$ cat src/rtl/audio_pkg.sv
// Shared constants and helpers for the audio DAC buffer slice.
package audio_pkg;

  // Default sample width: left channel in [31:16], right channel in [15:0].
  localparam int unsigned AudioWidth    = 32;
  localparam int unsigned AudioDepth    = 16;
  localparam int unsigned AudioAemptyTh = 4;

  // Value played when the codec asks for a sample and none is buffered.
  localparam logic [AudioWidth-1:0] MuteSample = '0;

  // Occupancy counters must represent 0..depth inclusive.
  function automatic int unsigned level_width(input int unsigned depth);
    return $clog2(depth) + 1;
  endfunction

endpackage

$ cat src/rtl/audio_dac_buffer_if.sv
// Producer-side sample stream into the audio DAC buffer (valid/ready handshake).
interface audio_dac_buffer_if #(
  parameter int unsigned WIDTH = audio_pkg::AudioWidth
);

  logic [WIDTH-1:0] s_data;
  logic             s_valid;
  logic             s_ready;

  // Producer side.
  modport master (
    output s_data,
    output s_valid,
    input  s_ready
  );

  // Buffer side.
  modport slave (
    input  s_data,
    input  s_valid,
    output s_ready
  );

endinterface

$ cat src/rtl/audio_sync_fifo.sv
// Single-clock sample FIFO: storage, wrapping pointers and an exact occupancy count.
// Pushes into a full FIFO and pops from an empty FIFO are ignored; clr wins over both.
module audio_sync_fifo
  import audio_pkg::*;
#(
  parameter int unsigned WIDTH = AudioWidth,
  parameter int unsigned DEPTH = AudioDepth
) (
  input  logic                   clk,
  input  logic                   rst_n,
  input  logic                   clr,
  input  logic                   push,
  input  logic [WIDTH-1:0]       wdata,
  input  logic                   pop,
  output logic [WIDTH-1:0]       rdata,
  output logic [$clog2(DEPTH):0] level,
  output logic [$clog2(DEPTH):0] level_next,
  output logic                   empty
);

  localparam int unsigned PtrW = $clog2(DEPTH);
  localparam int unsigned LvlW = level_width(DEPTH);
  localparam logic [LvlW-1:0] LvlFull = LvlW'(DEPTH);

  logic [WIDTH-1:0] mem_q [DEPTH];
  logic [PtrW-1:0]  wr_ptr_q, wr_ptr_d;
  logic [PtrW-1:0]  rd_ptr_q, rd_ptr_d;
  logic [LvlW-1:0]  level_q, level_d;
  logic             full;
  logic             push_ok;
  logic             pop_ok;

  assign full    = (level_q == LvlFull);
  assign empty   = (level_q == '0);
  assign push_ok = push && !full && !clr;
  assign pop_ok  = pop && !empty && !clr;

  // Next-state pointers and level; pointers wrap naturally since DEPTH is a power of 2,
  // and the separate level counter keeps full and empty distinct.
  always_comb begin
    wr_ptr_d = wr_ptr_q;
    rd_ptr_d = rd_ptr_q;
    level_d  = level_q;
    if (clr) begin
      wr_ptr_d = '0;
      rd_ptr_d = '0;
      level_d  = '0;
    end else begin
      if (push_ok) begin
        wr_ptr_d = wr_ptr_q + PtrW'(1);
      end
      if (pop_ok) begin
        rd_ptr_d = rd_ptr_q + PtrW'(1);
      end
      if (push_ok && !pop_ok) begin
        level_d = level_q + LvlW'(1);
      end else if (pop_ok && !push_ok) begin
        level_d = level_q - LvlW'(1);
      end
    end
  end

  // Pointer and level registers.
  always_ff @(posedge clk or negedge rst_n) begin
    if (!rst_n) begin
      wr_ptr_q <= '0;
      rd_ptr_q <= '0;
      level_q  <= '0;
    end else begin
      wr_ptr_q <= wr_ptr_d;
      rd_ptr_q <= rd_ptr_d;
      level_q  <= level_d;
    end
  end

  // Sample storage; contents need no reset because level guards every read.
  always_ff @(posedge clk) begin
    if (push_ok) begin
      mem_q[wr_ptr_q] <= wdata;
    end
  end

  assign rdata      = mem_q[rd_ptr_q];
  assign level      = level_q;
  assign level_next = level_d;

endmodule

$ cat src/rtl/audio_dac_buffer.sv
// Audio DAC sample buffer: FIFO between a sample producer and a codec transceiver that
// pulls one sample per dac_req into a held output register.
// Build option: define AUDIO_DAC_BUF_REPEAT_EN to replay the last popped sample on
// underrun instead of outputting mute.
module audio_dac_buffer
  import audio_pkg::*;
#(
  parameter int unsigned WIDTH     = AudioWidth,
  parameter int unsigned DEPTH     = AudioDepth,
  parameter int unsigned AEMPTY_TH = AudioAemptyTh
) (
  input  logic                     clk,
  input  logic                     rst_n,
  input  logic                     flush,
  audio_dac_buffer_if.slave        s_if,
  input  logic                     dac_req,
  output logic [WIDTH-1:0]         dac_data,
  output logic [$clog2(DEPTH):0]   level,
  output logic                     almost_empty,
  output logic                     underrun
);

  localparam int unsigned LvlW = level_width(DEPTH);

  logic             push;
  logic             pop;
  logic             fifo_empty;
  logic [WIDTH-1:0] fifo_rdata;
  logic [WIDTH-1:0] underrun_val;
  logic [LvlW-1:0]  fifo_level;
  logic [LvlW-1:0]  level_d;

  logic             ready_q, ready_d;
  logic [WIDTH-1:0] dac_data_q, dac_data_d;
  logic             underrun_q, underrun_d;
  logic             almost_empty_q, almost_empty_d;

  // ready_q is low in reset and rises on the first clock after release; flush gates it
  // combinationally so nothing is accepted in the flush cycle.
  assign s_if.s_ready = ready_q && !flush;
  assign push         = s_if.s_valid && s_if.s_ready;
  assign pop          = dac_req && !flush && !fifo_empty;

`ifdef AUDIO_DAC_BUF_REPEAT_EN
  // dac_data only changes on pop, underrun or flush, so it always holds the last sample played.
  assign underrun_val = dac_data_q;
`else
  assign underrun_val = WIDTH'(MuteSample);
`endif

  audio_sync_fifo #(
    .WIDTH (WIDTH),
    .DEPTH (DEPTH)
  ) u_fifo (
    .clk        (clk),
    .rst_n      (rst_n),
    .clr        (flush),
    .push       (push),
    .wdata      (s_if.s_data),
    .pop        (pop),
    .rdata      (fifo_rdata),
    .level      (fifo_level),
    .level_next (level_d),
    .empty      (fifo_empty)
  );

  // Next-state output register, underrun pulse and level-derived flags.
  always_comb begin
    dac_data_d     = dac_data_q;
    underrun_d     = 1'b0;
    ready_d        = (level_d != LvlW'(DEPTH));
    almost_empty_d = (level_d <= LvlW'(AEMPTY_TH));
    if (flush) begin
      dac_data_d = '0;
    end else if (dac_req) begin
      if (fifo_empty) begin
        // A same-cycle push does not bypass: the request still sees an empty buffer.
        underrun_d = 1'b1;
        dac_data_d = underrun_val;
      end else begin
        dac_data_d = fifo_rdata;
      end
    end
  end

  // Output and status registers.
  always_ff @(posedge clk or negedge rst_n) begin
    if (!rst_n) begin
      ready_q        <= 1'b0;
      dac_data_q     <= '0;
      underrun_q     <= 1'b0;
      almost_empty_q <= 1'b1;
    end else begin
      ready_q        <= ready_d;
      dac_data_q     <= dac_data_d;
      underrun_q     <= underrun_d;
      almost_empty_q <= almost_empty_d;
    end
  end

  assign dac_data     = dac_data_q;
  assign level        = fifo_level;
  assign almost_empty = almost_empty_q;
  assign underrun     = underrun_q;

endmodule

$ cat src/flat_wrapper.sv
// flat-port wrapper written by rule: the top's interface ports become plain ports
module audio_dac_buffer_flat import audio_pkg::*;
#(
  parameter int unsigned WIDTH     = AudioWidth,
  parameter int unsigned DEPTH     = AudioDepth,
  parameter int unsigned AEMPTY_TH = AudioAemptyTh
)
  (clk, rst_n, flush, dac_req, dac_data, level, almost_empty, underrun, s_if_s_data, s_if_s_valid, s_if_s_ready);
  audio_dac_buffer_if #(.WIDTH(WIDTH)) s_if_i ();
  input  logic clk;
  input  logic rst_n;
  input  logic flush;
  input  logic dac_req;
  output logic [WIDTH-1:0] dac_data;
  output logic [$clog2(DEPTH):0] level;
  output logic almost_empty;
  output logic underrun;
  input wire logic [$bits(s_if_i.s_data)-1:0] s_if_s_data;
  input wire logic [$bits(s_if_i.s_valid)-1:0] s_if_s_valid;
  output wire logic [$bits(s_if_i.s_ready)-1:0] s_if_s_ready;
  assign s_if_i.s_data = s_if_s_data;
  assign s_if_i.s_valid = s_if_s_valid;
  assign s_if_s_ready = s_if_i.s_ready;
  audio_dac_buffer #(.WIDTH(WIDTH), .DEPTH(DEPTH), .AEMPTY_TH(AEMPTY_TH)) u_core (.clk(clk), .rst_n(rst_n), .flush(flush), .s_if(s_if_i), .dac_req(dac_req), .dac_data(dac_data), .level(level), .almost_empty(almost_empty), .underrun(underrun));
endmodule
$ cat config.mk
export PLATFORM = asap7
export DESIGN_NAME = audio_dac_buffer_flat
export DESIGN_NICKNAME = d
export VERILOG_FILES = /design/src/rtl/audio_pkg.sv /design/src/rtl/audio_dac_buffer_if.sv /design/src/rtl/audio_sync_fifo.sv /design/src/rtl/audio_dac_buffer.sv /design/src/flat_wrapper.sv
export SDC_FILE = /design/constraint.sdc
export NUM_CORES = 1
export LEC_CHECK = 0
export ABC_AREA = 1
export BUFFER_PORTS_ARGS = -buffer_cell BUFx2_ASAP7_75t_R
export CORE_ASPECT_RATIO = 0.6
export CORE_UTILIZATION = 60
export CORNER = TC
export CTS_CLUSTER_DIAMETER = 5
export CTS_CLUSTER_SIZE = 14
export DETAILED_ROUTE_END_ITERATION = 12
export PLACE_DENSITY = 0.77
export SYNTH_ARGS = -nofsm -noshare
export SYNTH_HDL_FRONTEND = slang
export SYNTH_SLANG_ARGS = --single-unit
$ cat constraint.sdc
# times in ps, capacitances in fF
create_clock -name clk -period 630 [get_ports clk]
set_input_delay 94.5 -clock clk [delete_from_list [all_inputs] [get_ports clk]]
set_output_delay 94.5 -clock clk [all_outputs]
set_load 5 [all_outputs]
==> key figures, run 1 <==
Status
  – Status: finished clean

Floorplanning
  – Die extent in x: approximately 34 um
  – Die Span Y: 21.48 um
  – I/O pin total: 77
  – Starting density of the core: 61.09%
  – Placement Rows: 71
  – Core region area: 621.1 um^2
  – DIE AREA: 740.3 um^2

Critical path
  – Worst Path Arrival: 578 ps
  – Worst-path fanout max: 38
  – CP endpoint kind: flop
  – CP max stage delay: 83 ps
  – CP cell instances: AND2x4, NAND2x2, OAI21x1, NOR2x2, NAND2x2, NOR2x2, BUFx10, NOR2x1, AO21x2
  – Req. time, crit path: 710 ps
  – Worst Setup Start Kind: flop
  – CP max-delay cell: DFFASRHQNx1
  – Critical path class: flop to flop

GRT
  – Global route overflow: 0
  – First-pass GRT wire length: between 10000 and 15000 um
  – Gr usage total: 13.11%
  – Largest net degree at the start of global routing: between 100 and 150
  – Number of global-route vias before repair: 22180

Cells and area
  – # nets final: 2844
  – Finished Cell Area: roughly 390 um^2
  – Layout cell share with drive strength beyond 1: 26.10%
  – Non-Filler Instances: 3017
  – # diodes: 0
  – Final Util: 63.44%
  – Synth-to-Final Area Change: 3.839%

STA
  – Final number of setup-violating endpoints: 0
  – Slew Limit Headroom: a little under a quarter
  – Setup ws final: 131.4 ps
  – Slew Limit Fails: 0
  – Min Tclk post-route: 498.6 ps
  – Total negative slack: 0 ps
  – Hold_ws: 29.95 ps
  – Final hold violation count: 0
  – Unrepaired setup endpoints after global routing: false
  – Fmax: between 2 and 2.5 GHz
  – Worst slew pin tran: 244.4 ps
  – Clk_skew: 9.746 ps
  – Tcrit/Tclk final: ~79%

Placement
  – Post-Place Setup Slack: 155.5 ps
  – Placed Instances: 2934
  – Dpl cell area: approximately 370 um^2
  – Buffers on Ports: 76
  – Post-DP HPWL: slightly below 5000 um
  – Routability cong.: roughly 0.57

Logic synthesis
  – Mapped Cells: 2814
  – Async SR Flop Fraction: 8.571%
  – Sequential share of the synthesized area: between 40% and 50%
  – Avg Inst Size Synth: 0.1348 um^2
  – Yosys Warn Count: 1
  – Distinct cells, synth: 35
  – Yosys reg bits: 560
  – Synthesized cell area: 379.4 um^2
  – Top FF cell, synth: DFFHQNx1

Clock tree
  – CTS tree: done
  – Post-CTS Setup Bufs: 0
  – Clock root buffer master: BUFx8
  – Cts hold-fix bufs: 0
  – Clock Latency Late Sink: slightly above 100 ps
  – CTS Buffer Depth: 3
  – PostCTS Resize Cnt: 0
  – CTS Buf Count: 49
  – Clk slew on worst S/H paths: 13 ps
  – Htree depth: 2
  – TritonCTS Sinks: 560

Power
  – Worst vdd ir: between 4 and 5 mV
  – P_leak: 383.2 nW
  – Power, Total: 2.561 mW
  – PD cells: 6500 nW/um^2

Hold path
  – Hold Path Class: primary input to async pin

Route
  – DR pass1 iterations: 4
  – Vias per cell: roughly 8.4
  – Routed wire length: ~8200 um
  – Via count: 25200
  – Routed Antenna Nets: 0
  – Drt wl/cell: around 2.7 um
  – Residual DRC: 0
  – Initial DRC Count: 561

Job
  – MaxCap Viol Count: 0
-- placed cells by master, fill, tap and decap left out, types with 23 or more instances in the layout --
master	count
BUFx2	94
DFFASRHQNx1	48
NOR2x1	431
AO21x2	236
DFFHQNx1	512
OA21x2	233
BUFx16f	44
BUFx3	34
AOI22x1	23
TIEHIx1	48
AOI21x1	82
OR3x1	61
OAI21x1	112
NAND2x1	184
INVx1	203
AO21x1	321
-- cells by family (layout without fill, tap and decap cells) --
logic type | count (synthesis) | count (layout) | share of synthesized area [%]
AOI/OAI and AO/OA | 1084 | 1084 | 30.04
xor gates and xnor gates | 5 | 5 | 0.2113
buffers and inverters | 438 | 416 | 8.388
DFF | 560 | 560 | 44.14
other | 1 | 48 | 0.01153
and+or+nand+nor | 726 | 726 | 17.20
-- final timing paths --
check | cells after the start | start | slack, ps | endpoint
worst max-delay path | 9 | u_core.u_fifo.level[1] | 131 | u_core.u_fifo.mem_q[11][11]
min in group clk | 2 | s_if_s_data[30] | 36 | u_core.u_fifo.mem_q[15][30]
worst min register to register | 1 | u_core.dac_data[4] | 59 | u_core.dac_data[4]
worst max register to register | 9 | u_core.u_fifo.level[1] | 131 | u_core.u_fifo.mem_q[11][11]
max in group asynchronous | 2 | rst_n | 482 | u_core.dac_data[11]
worst min-delay path | 1 | rst_n | 30 | u_core.dac_data[29]
-- synthesized netlist by cell type, types with 2 or more instances --
| cell | instances | area, um^2 |
|---|---|---|
| AND2x4 | 2 | 0.2916 |
| AND3x1 | 20 | 1.750 |
| AO21x1 | 321 | 28.08 |
| AO21x2 | 236 | 24.09 |
| AO221x1 | 18 | 2.624 |
| AO22x1 | 18 | 2.362 |
| AOI211x1 | 3 | 0.5249 |
| AOI21x1 | 82 | 9.564 |
| AOI22x1 | 23 | 3.353 |
| BUFx12f | 18 | 4.724 |
| BUFx2 | 152 | 11.08 |
| BUFx3 | 27 | 2.362 |
| BUFx4f | 4 | 0.4666 |
| BUFx6f | 27 | 3.937 |
| DFFASRHQNx1 | 48 | 18.20 |
| DFFHQNx1 | 512 | 149.3 |
| INVx1 | 208 | 9.098 |
| NAND2x1 | 184 | 16.10 |
| NAND2x2 | 11 | 1.604 |
| NAND3x1 | 4 | 0.6415 |
| NOR2x1 | 431 | 37.70 |
| NOR2x2 | 11 | 1.604 |
| OA211x2 | 7 | 0.8165 |
| OA21x2 | 233 | 23.78 |
| OA221x2 | 14 | 3.266 |
| OA22x2 | 8 | 1.166 |
| OAI21x1 | 112 | 13.06 |
| OAI22x1 | 9 | 1.312 |
| OR3x1 | 61 | 5.336 |
| XOR2x2 | 5 | 0.8019 |
-- flip-flops by register name, indices dropped and copies added, names as in the netlist --
| register | cells |
|---|---|
| u_core.u_fifo.mem_q | 512 |
| u_core.dac_data | 32 |
| u_core.u_fifo.level | 5 |
| u_core.u_fifo.rd_ptr_q | 4 |
| u_core.u_fifo.wr_ptr_q | 4 |
| u_core.almost_empty | 1 |
| u_core.ready_q | 1 |
| u_core.underrun | 1 |
-- critical path, delay by kind of cell, from the launching register on --
| family | cells | cell delay [ps] |
|---|---|---|
| and+or+nand+nor | 6 | 207 |
| AOI/OAI and AO/OA | 2 | 77 |
| buffers and inverters | 1 | 58 |
| DFF | 1 | 83 |
-- power breakdown --
group / internal [mW] / switching, mW
clock: 0.613 / 0.405
combinational: 0.165 / 0.189
sequential: 1.14 / 0.0507
total: 1.92 / 0.645
-- cell type report --
cell class	count	area, um^2
fill	3061	227.1
multi-input combinational	1815	180.1
sequential	560	167.5
clock buffer	81	18.92
timing repair buffer	124	10.73
inverter	209	9.302
tap	178	5.190
tie	48	2.100
clock inverter	2	0.1895
-- per-layer routing --
metal	up-vias	global-route usage (%)	routed length, um	share of wire [%]
M1	9273	-	-	-
M2	14080	34.87	3335	41
M3	1694	24.78	3693	45
M4	156	2.572	1046	13
M5	0	1.946	146	1.8
M6	0	0	0	0
M7	-	0	0	0
Note: power is estimated with default switching activity, not from simulation.
==> inputs of run 2 (changes only) <==
==> constraint.sdc (replaced) <==
# times in ps, capacitances in fF
create_clock -name clk -period 500 [get_ports clk]
set_input_delay 75 -clock clk [delete_from_list [all_inputs] [get_ports clk]]
set_output_delay 75 -clock clk [all_outputs]
set_load 5 [all_outputs]
==> run 2 against run 1 <==
Effect of this change:
- power rose by 26%
- worst hold slack got worse by 17 ps
- final area rose by 0.57%
- critical path depth fell by 1
- largest cell class unchanged
- sequential power rose by 26%
- highest routed layer is now M6
- sequential share of layout area fell by 0.24 points
- combinational power rose by 27%
- first-iteration DRC count rose by 1.1%
==> key figures, run 2 (synthesized netlist as in run 1, its figures left out) <==
Clock tree
  – TritonCTS Sinks: 560 (unchanged)
  – CTS tree: done
  – PostCTS Resize Cnt: 0 (unchanged)
  – Clock Latency Late Sink: 98 ps (-2 ps)
  – Clk slew on worst S/H paths: 13 ps (about the same)
  – CTS Buf Count: 49 (unchanged)
  – Clock root buffer master: BUFx8
  – Htree depth: 2 (unchanged)
  – CTS Buffer Depth: 3 (unchanged)

Placement
  – Dpl cell area: 377.1 um^2 (+0.58%)
  – Routability cong.: 0.5612 (-1.1%)
  – Buffers on Ports: 76 (unchanged)
  – Post-DP HPWL: 4970 um (+0.34%)

Cells and area
  – # nets final: 2859 (+0.53%)
  – # diodes: 0 (unchanged)
  – Max reg flops: 512 (unchanged)
  – Finished Cell Area: 396.3 um^2 (+0.57%)
  – Final Util: 63.80% (+0.36 points)
  – Synth-to-Final Area Change: 4.430%
  – Layout cell share with drive strength beyond 1: 26.51% (+0.41 points)
  – Biggest register: u_core.u_fifo.mem_q
  – Commonest non-fill, non-tap cell in the layout: DFFHQNx1
  – Most frequent cells in the layout: DFFHQNx1 (512), NOR2x1 (431), AO21x1 (321), AO21x2 (236), OA21x2 (233)

GRT
  – Gr usage total: 13.19% (+0.080 points)
  – Number of global-route vias before repair: 22480 (+1.3%)
  – Global route overflow: 0 (unchanged)
  – First-pass GRT wire length: 12530 um (+1.2%)
  – Largest net degree at the start of global routing: 109 (+6.9%)

Route
  – Residual DRC: 0 (unchanged)
  – Routed wire length: 8228 um (about the same)
  – Drt wl/cell: 2.713 um (-0.45%)
  – Routed Antenna Nets: 0 (unchanged)
  – DR pass1 iterations: 4 (unchanged)
  – Initial DRC Count: 567 (+1.1%)
  – Vias per cell: 8.398 (+0.53%)
  – Via count: 25470 (+1.1%)

STA
  – Tcrit/Tclk final: 84.16% (+5.0 points)
  – Fmax: 2.376 GHz (+18%)
  – Min Tclk post-route: 420.8 ps (-77.79 ps)
  – Slew Limit Headroom: 33.32% (+9.7 points)
  – Final number of setup-violating endpoints: 0 (unchanged)
  – Clk_skew: 10.25 ps (+0.5017 ps)
  – Slew Limit Fails: 0 (unchanged)
  – Worst slew pin tran: 213.4 ps (-31.02 ps)
  – Total negative slack: 0 ps (unchanged)
  – Final hold violation count: 0 (unchanged)
  – Unrepaired setup endpoints after global routing: false

Critical path
  – CP max stage delay: 83 ps (about the same)
  – CP endpoint kind: flop
  – Worst Path Arrival: 500 ps (-78 ps)
  – Req. time, crit path: 579 ps (-130 ps)
  – Worst-path fanout max: 26 (-32%)
  – Worst Setup SP: u_core.u_fifo.level[0]
  – Cell mode on critical path: NAND2x2
  – CP max-delay cell: DFFASRHQNx1
  – Reg2reg start: u_core.u_fifo.level[0]
  – CP cell instances: NAND2x2, NOR2x2, AOI21x1, AND3x1, NAND2x2, BUFx6f, NAND2x1, OA21x2
  – Reg2reg setup slack: 79 ps (-52 ps)
  – Worst Setup Start Kind: flop
  – Critical path class: flop to flop

Power
  – Comb pwr share: 13.9% (about the same)
  – P_leak: 388.9 nW (+1.5%)
  – Sw power: 0.8131 mW (+26%)
  – Power, Total: 3.228 mW (+26%)
  – Power Internal: 2.414 mW (+26%)
  – Clock network power share: 39.7% (about the same)
  – Flop pwr share: 46.4% (about the same)
  – Worst vdd ir: 6.041 mV (+44%)
  – PD cells: 8146 nW/um^2 (+25%)
  – Sw Ratio: 25.19% (about the same)

Floorplanning
  – Placement Rows: 71 (unchanged)
  – I/O pin total: 77 (unchanged)
  – Core region area: 621.1 um^2 (unchanged)
  – Die Span Y: 21.48 um (unchanged)
  – DIE AREA: 740.3 um^2 (unchanged)
  – Die extent in x: 34.47 um (unchanged)
  – Starting density of the core: 61.09% (unchanged)

Hold path
  – Hold Path Class: primary input to async pin

Job
  – MaxCap Viol Count: 0 (unchanged)

Status
  – Status: finished clean
-- run 2: changes by cell type in the layout (fill, tap and decap cells not counted), sizes merged --
cell  previous run  this run
BUF            205       220
INV            211       212
-- run 2: critical path, delay by kind of cell, from the launching register on --
family / cells / cell delay (ps)
flops: 1 / 83
simple gates: 5 / 204
buf+inv: 1 / 49
compound gates: 2 / 49
-- run 2: worst paths after layout --
check                      cells after the start                    endpoint
setup / recovery                               8   u_core.u_fifo.mem_q[6][3]
hold / removal                                 2         u_core.dac_data[15]
setup reg to reg                               8   u_core.u_fifo.mem_q[6][3]
hold reg to reg                                1         u_core.dac_data[13]
max in group asynchronous                      2         u_core.almost_empty
min in group clk                               2  u_core.u_fifo.mem_q[15][1]
-- run 2: what timing repair did --
item / CTS / global route
hold buffers: 0 / 1
setup endpoints to repair: 0 / 0
setup buffers: 0 / 0
hold endpoints to repair: 0 / 2
-- run 2: area by class of cell --
cell class	instances	area, um^2
fillers	3061	224.9
clock inverters	3	0.2916
inverters	209	9.302
multi-input cells	1815	180.1
flip-flops and latches	560	167.5
well taps	178	5.190
tie cells	48	2.100
clock buffers	81	18.84
repair buffers	139	12.96
-- run 2: metal layers --
| layer | vias to the layer above | GRT usage, % | wire (um) |
|---|---|---|---|
| M2 | 14160 | 35.12 | 3273 |
| M7 | - | 0 | 0 |
| M5 | 2 | 1.656 | 141 |
| M6 | 0 | 0 | 1 |
| M1 | 9304 | - | - |
| M3 | 1859 | 25.13 | 3754 |
| M4 | 145 | 2.552 | 1057 |
-- run 2: per-stage QoR --
step | cells | hold WS (ps) | setup WS (ps)
3_5_place_dp | 2948 | 59.37 | 85.69
3_3_place_gp | 2948 | 59.50 | 89.22
5_1_grt | 3033 | 9.650 | 68.29
4_1_cts | 3032 | 1.483 | 87.23
2_1_floorplan | 2861 | 48.33 | 148.5
6_report | 3033 | 13.44 | 79.21
-- run 2: power by group through the flow --
stage | combinational (mW) | sequential (mW) | clock (mW)
2_1_floorplan | 0.388 | 1.52 | 0
3_3_place_gp | 0.439 | 1.53 | 0
3_5_place_dp | 0.443 | 1.53 | 0
4_1_cts | 0.446 | 1.50 | 1.28
5_1_grt | 0.467 | 1.50 | 1.33
6_report | 0.448 | 1.50 | 1.28
==> inputs of run 3 (changes only) <==
==> constraint.sdc (replaced) <==
# times in ps, capacitances in fF
create_clock -name clk -period 440 [get_ports clk]
set_input_delay 66 -clock clk [delete_from_list [all_inputs] [get_ports clk]]
set_output_delay 66 -clock clk [all_outputs]
set_load 5 [all_outputs]
==> run 3 against run 2 <==
Effect of this change:
- register-to-register slack worse by 50 ps
- utilization is 0.28 points higher
- clock power is 15% higher
- cell count is 0.33% higher
- die area stayed put
- non-clock buffer count is 10 higher
- routed wire length hardly changed
- final area is 0.45% higher
- clock skew is 1.5 ps higher
- power is 14% higher
- critical path type unchanged
- largest cell class unchanged
- largest power group unchanged
==> key figures, run 3 (synthesized netlist as in run 1, its figures left out) <==
Clock tree
  – Clock Latency Late Sink: 101 ps (+3 ps)
  – TritonCTS Sinks: 560 (unchanged)
  – CTS Buffer Depth: 3 (unchanged)
  – Htree depth: 2 (unchanged)
  – Post-CTS Setup Bufs: 0 (unchanged)
  – Clk slew on worst S/H paths: 13 ps (about the same)
  – CTS Buf Count: 50 (+2.0%)
  – Clock root buffer master: BUFx8
  – CTS tree: done

Route
  – Routed Antenna Nets: 0 (unchanged)
  – Via count: 25380 (-0.37%)
  – WL M3: 3655 um (-2.6%)
  – Wire length on M4: 1133 um (+7.2%)
  – DR pass1 iterations: 6 (+2)
  – Vias per cell: 8.339 (-0.70%)
  – Routed wire length: 8232 um (about the same)
  – Residual DRC: 0 (unchanged)
  – Drt wl/cell: 2.705 um (-0.28%)
  – Wire length on M2: 3299 um (+0.79%)
  – Initial DRC Count: 529 (-6.7%)

Cells and area
  – Non-Filler Instances: 3043 (+0.33%)
  – Commonest non-fill, non-tap cell in the layout: DFFHQNx1
  – Biggest register: u_core.u_fifo.mem_q
  – Layout cell share with drive strength beyond 1: 26.77% (+0.26 points)
  – Max reg flops: 512 (unchanged)
  – Finished Cell Area: 398.0 um^2 (+0.45%)
  – # diodes: 0 (unchanged)
  – # nets final: 2870 (+0.38%)
  – Synth-to-Final Area Change: 4.895%
  – Most frequent cells in the layout: DFFHQNx1 (512), NOR2x1 (431), AO21x1 (321), AO21x2 (236), OA21x2 (233)

Power
  – Power Internal: 2.741 mW (+14%)
  – Sw Ratio: 25.60% (+0.41 points)
  – Comb pwr share: 13.9% (about the same)
  – PD cells: 9259 nW/um^2 (+14%)
  – Clock network power share: 39.9% (+0.2 points)
  – Sw power: 0.9434 mW (+16%)
  – P_leak: 392.5 nW (+0.94%)
  – Flop pwr share: 46.2% (-0.2 points)
  – Worst vdd ir: 5.712 mV (-5.4%)

Placement
  – Post-DP HPWL: 5173 um (+4.1%)
  – Dpl cell area: 378.3 um^2 (+0.32%)
  – Routability cong.: 0.5735 (+2.2%)
  – Placed Instances: 2956 (+0.27%)
  – Buffers on Ports: 76 (unchanged)

STA
  – Min Tclk post-route: 410.8 ps (-10.04 ps)
  – Total negative slack: 0 ps (unchanged)
  – Unrepaired setup endpoints after global routing: false
  – Hold_ws: 3.572 ps (-9.866 ps)
  – Worst slew pin tran: 240.1 ps (+26.71 ps)
  – Clk_skew: 11.79 ps (+1.539 ps)
  – Tcrit/Tclk final: 93.35% (+9.2 points)
  – Final number of setup-violating endpoints: 0 (unchanged)
  – Fmax: 2.435 GHz (+2.4%)
  – Final hold violation count: 0 (unchanged)
  – Slew Limit Headroom: 24.98% (-8.3 points)
  – Slew Limit Fails: 0 (unchanged)

GRT
  – Number of global-route vias before repair: 22780 (+1.3%)
  – Gr usage total: 13.25% (+0.061 points)
  – Largest net degree at the start of global routing: 102 (-6.4%)
  – First-pass GRT wire length: 12580 um (+0.39%)
  – Global route overflow: 0 (unchanged)

Critical path
  – Critical path class: flop to flop
  – Req. time, crit path: 521 ps (-59 ps)
  – CP endpoint kind: flop
  – Worst Path Arrival: 491 ps (-9 ps)
  – Worst Setup Start Kind: flop
  – Worst-path fanout max: 18 (-31%)

Floorplanning
  – Starting density of the core: 61.09% (unchanged)
  – I/O pin total: 77 (unchanged)
  – Die Span Y: 21.48 um (unchanged)
  – Die extent in x: 34.47 um (unchanged)
  – DIE AREA: 740.3 um^2 (unchanged)
  – Placement Rows: 71 (unchanged)
  – Core region area: 621.1 um^2 (unchanged)

Status
  – Status: finished clean

Hold path
  – Hold Path Class: primary input to flop

Job
  – MaxCap Viol Count: 0 (unchanged)
run 3: cell count changes in the layout (fill, tap and decap cells not counted), sizes merged:
| cell | before | now |
|---|---|---|
| BUF | 220 | 227 |
| CKINVDC | 0 | 1 |
| INV | 212 | 214 |
run 3: timing repair:
item,CTS,global route
hold endpoints to repair,16,1
gates resized for setup,0,0
hold buffers,2,1
run 3: per-stage QoR:
stage | total power, mW | util [%] | setup WS [ps]
floorplan | 2.170 | - | 88.49
global placement | 2.243 | 60.90 | 46.30
detailed placement | 2.249 | 60.90 | 40.45
CTS | 3.683 | 64.07 | 34.84
global route | 3.763 | 64.08 | 20.98
finish | 3.685 | 64.08 | 29.25
run 3: power groups by stage:
stage / Sequential (mW) / Combinational (mW) / Clock (mW)
finish: 1.70 / 0.512 / 1.47
global route: 1.71 / 0.534 / 1.52
floorplan: 1.73 / 0.441 / 0
detailed placement: 1.74 / 0.508 / 0
global placement: 1.74 / 0.503 / 0
CTS: 1.70 / 0.510 / 1.47
run 3: final timing paths:
| path | endpoint | start | cells after the start | slack, ps |
|---|---|---|---|---|
| worst max-delay path | u_core.u_fifo.mem_q[1][5] | u_core.u_fifo.level[0] | 8 | 29 |
| worst min-delay path | u_core.u_fifo.mem_q[8][1] | s_if_s_data[1] | 2 | 4 |
| worst max register to register | u_core.u_fifo.mem_q[1][5] | u_core.u_fifo.level[0] | 8 | 29 |
| worst min register to register | u_core.dac_data[2] | u_core.dac_data[2] | 1 | 60 |
| max in group asynchronous | u_core.dac_data[6] | rst_n | 4 | 315 |
| min in group asynchronous | u_core.dac_data[22] | rst_n | 3 | 16 |
run 3: layer usage:
layer | up-vias | share of wire [%] | global-route usage, %
M2 | 14030 | 40 | 35.28
M3 | 1846 | 44 | 24.89
M1 | 9325 | - | -
M5 | 6 | 1.7 | 1.640
M4 | 171 | 14 | 3.078
M7 | - | 0 | 0
M6 | 0 | 0.024 | 0
run 3: area by class of cell:
| type | count | area (um^2) |
|---|---|---|
| Clock buffer | 78 | 18.60 |
| Timing Repair Buffer | 149 | 14.33 |
| Sequential cell | 560 | 167.5 |
| Clock inverter | 6 | 0.9185 |
| Tie cell | 48 | 2.100 |
| Fill cell | 3051 | 223.1 |
| Inverter | 209 | 9.302 |
| Tap cell | 178 | 5.190 |
| Multi-Input combinational cell | 1815 | 180.1 |
run 3: critical path: stages (launching register included):
cell and delay (ps):
DFFASRHQNx1 83, NAND2x2 32, NOR2x2 20, AOI21x1 26, AND3x1 71, NAND2x2 52, BUFx3 53, NAND2x1 19
OA21x2 23
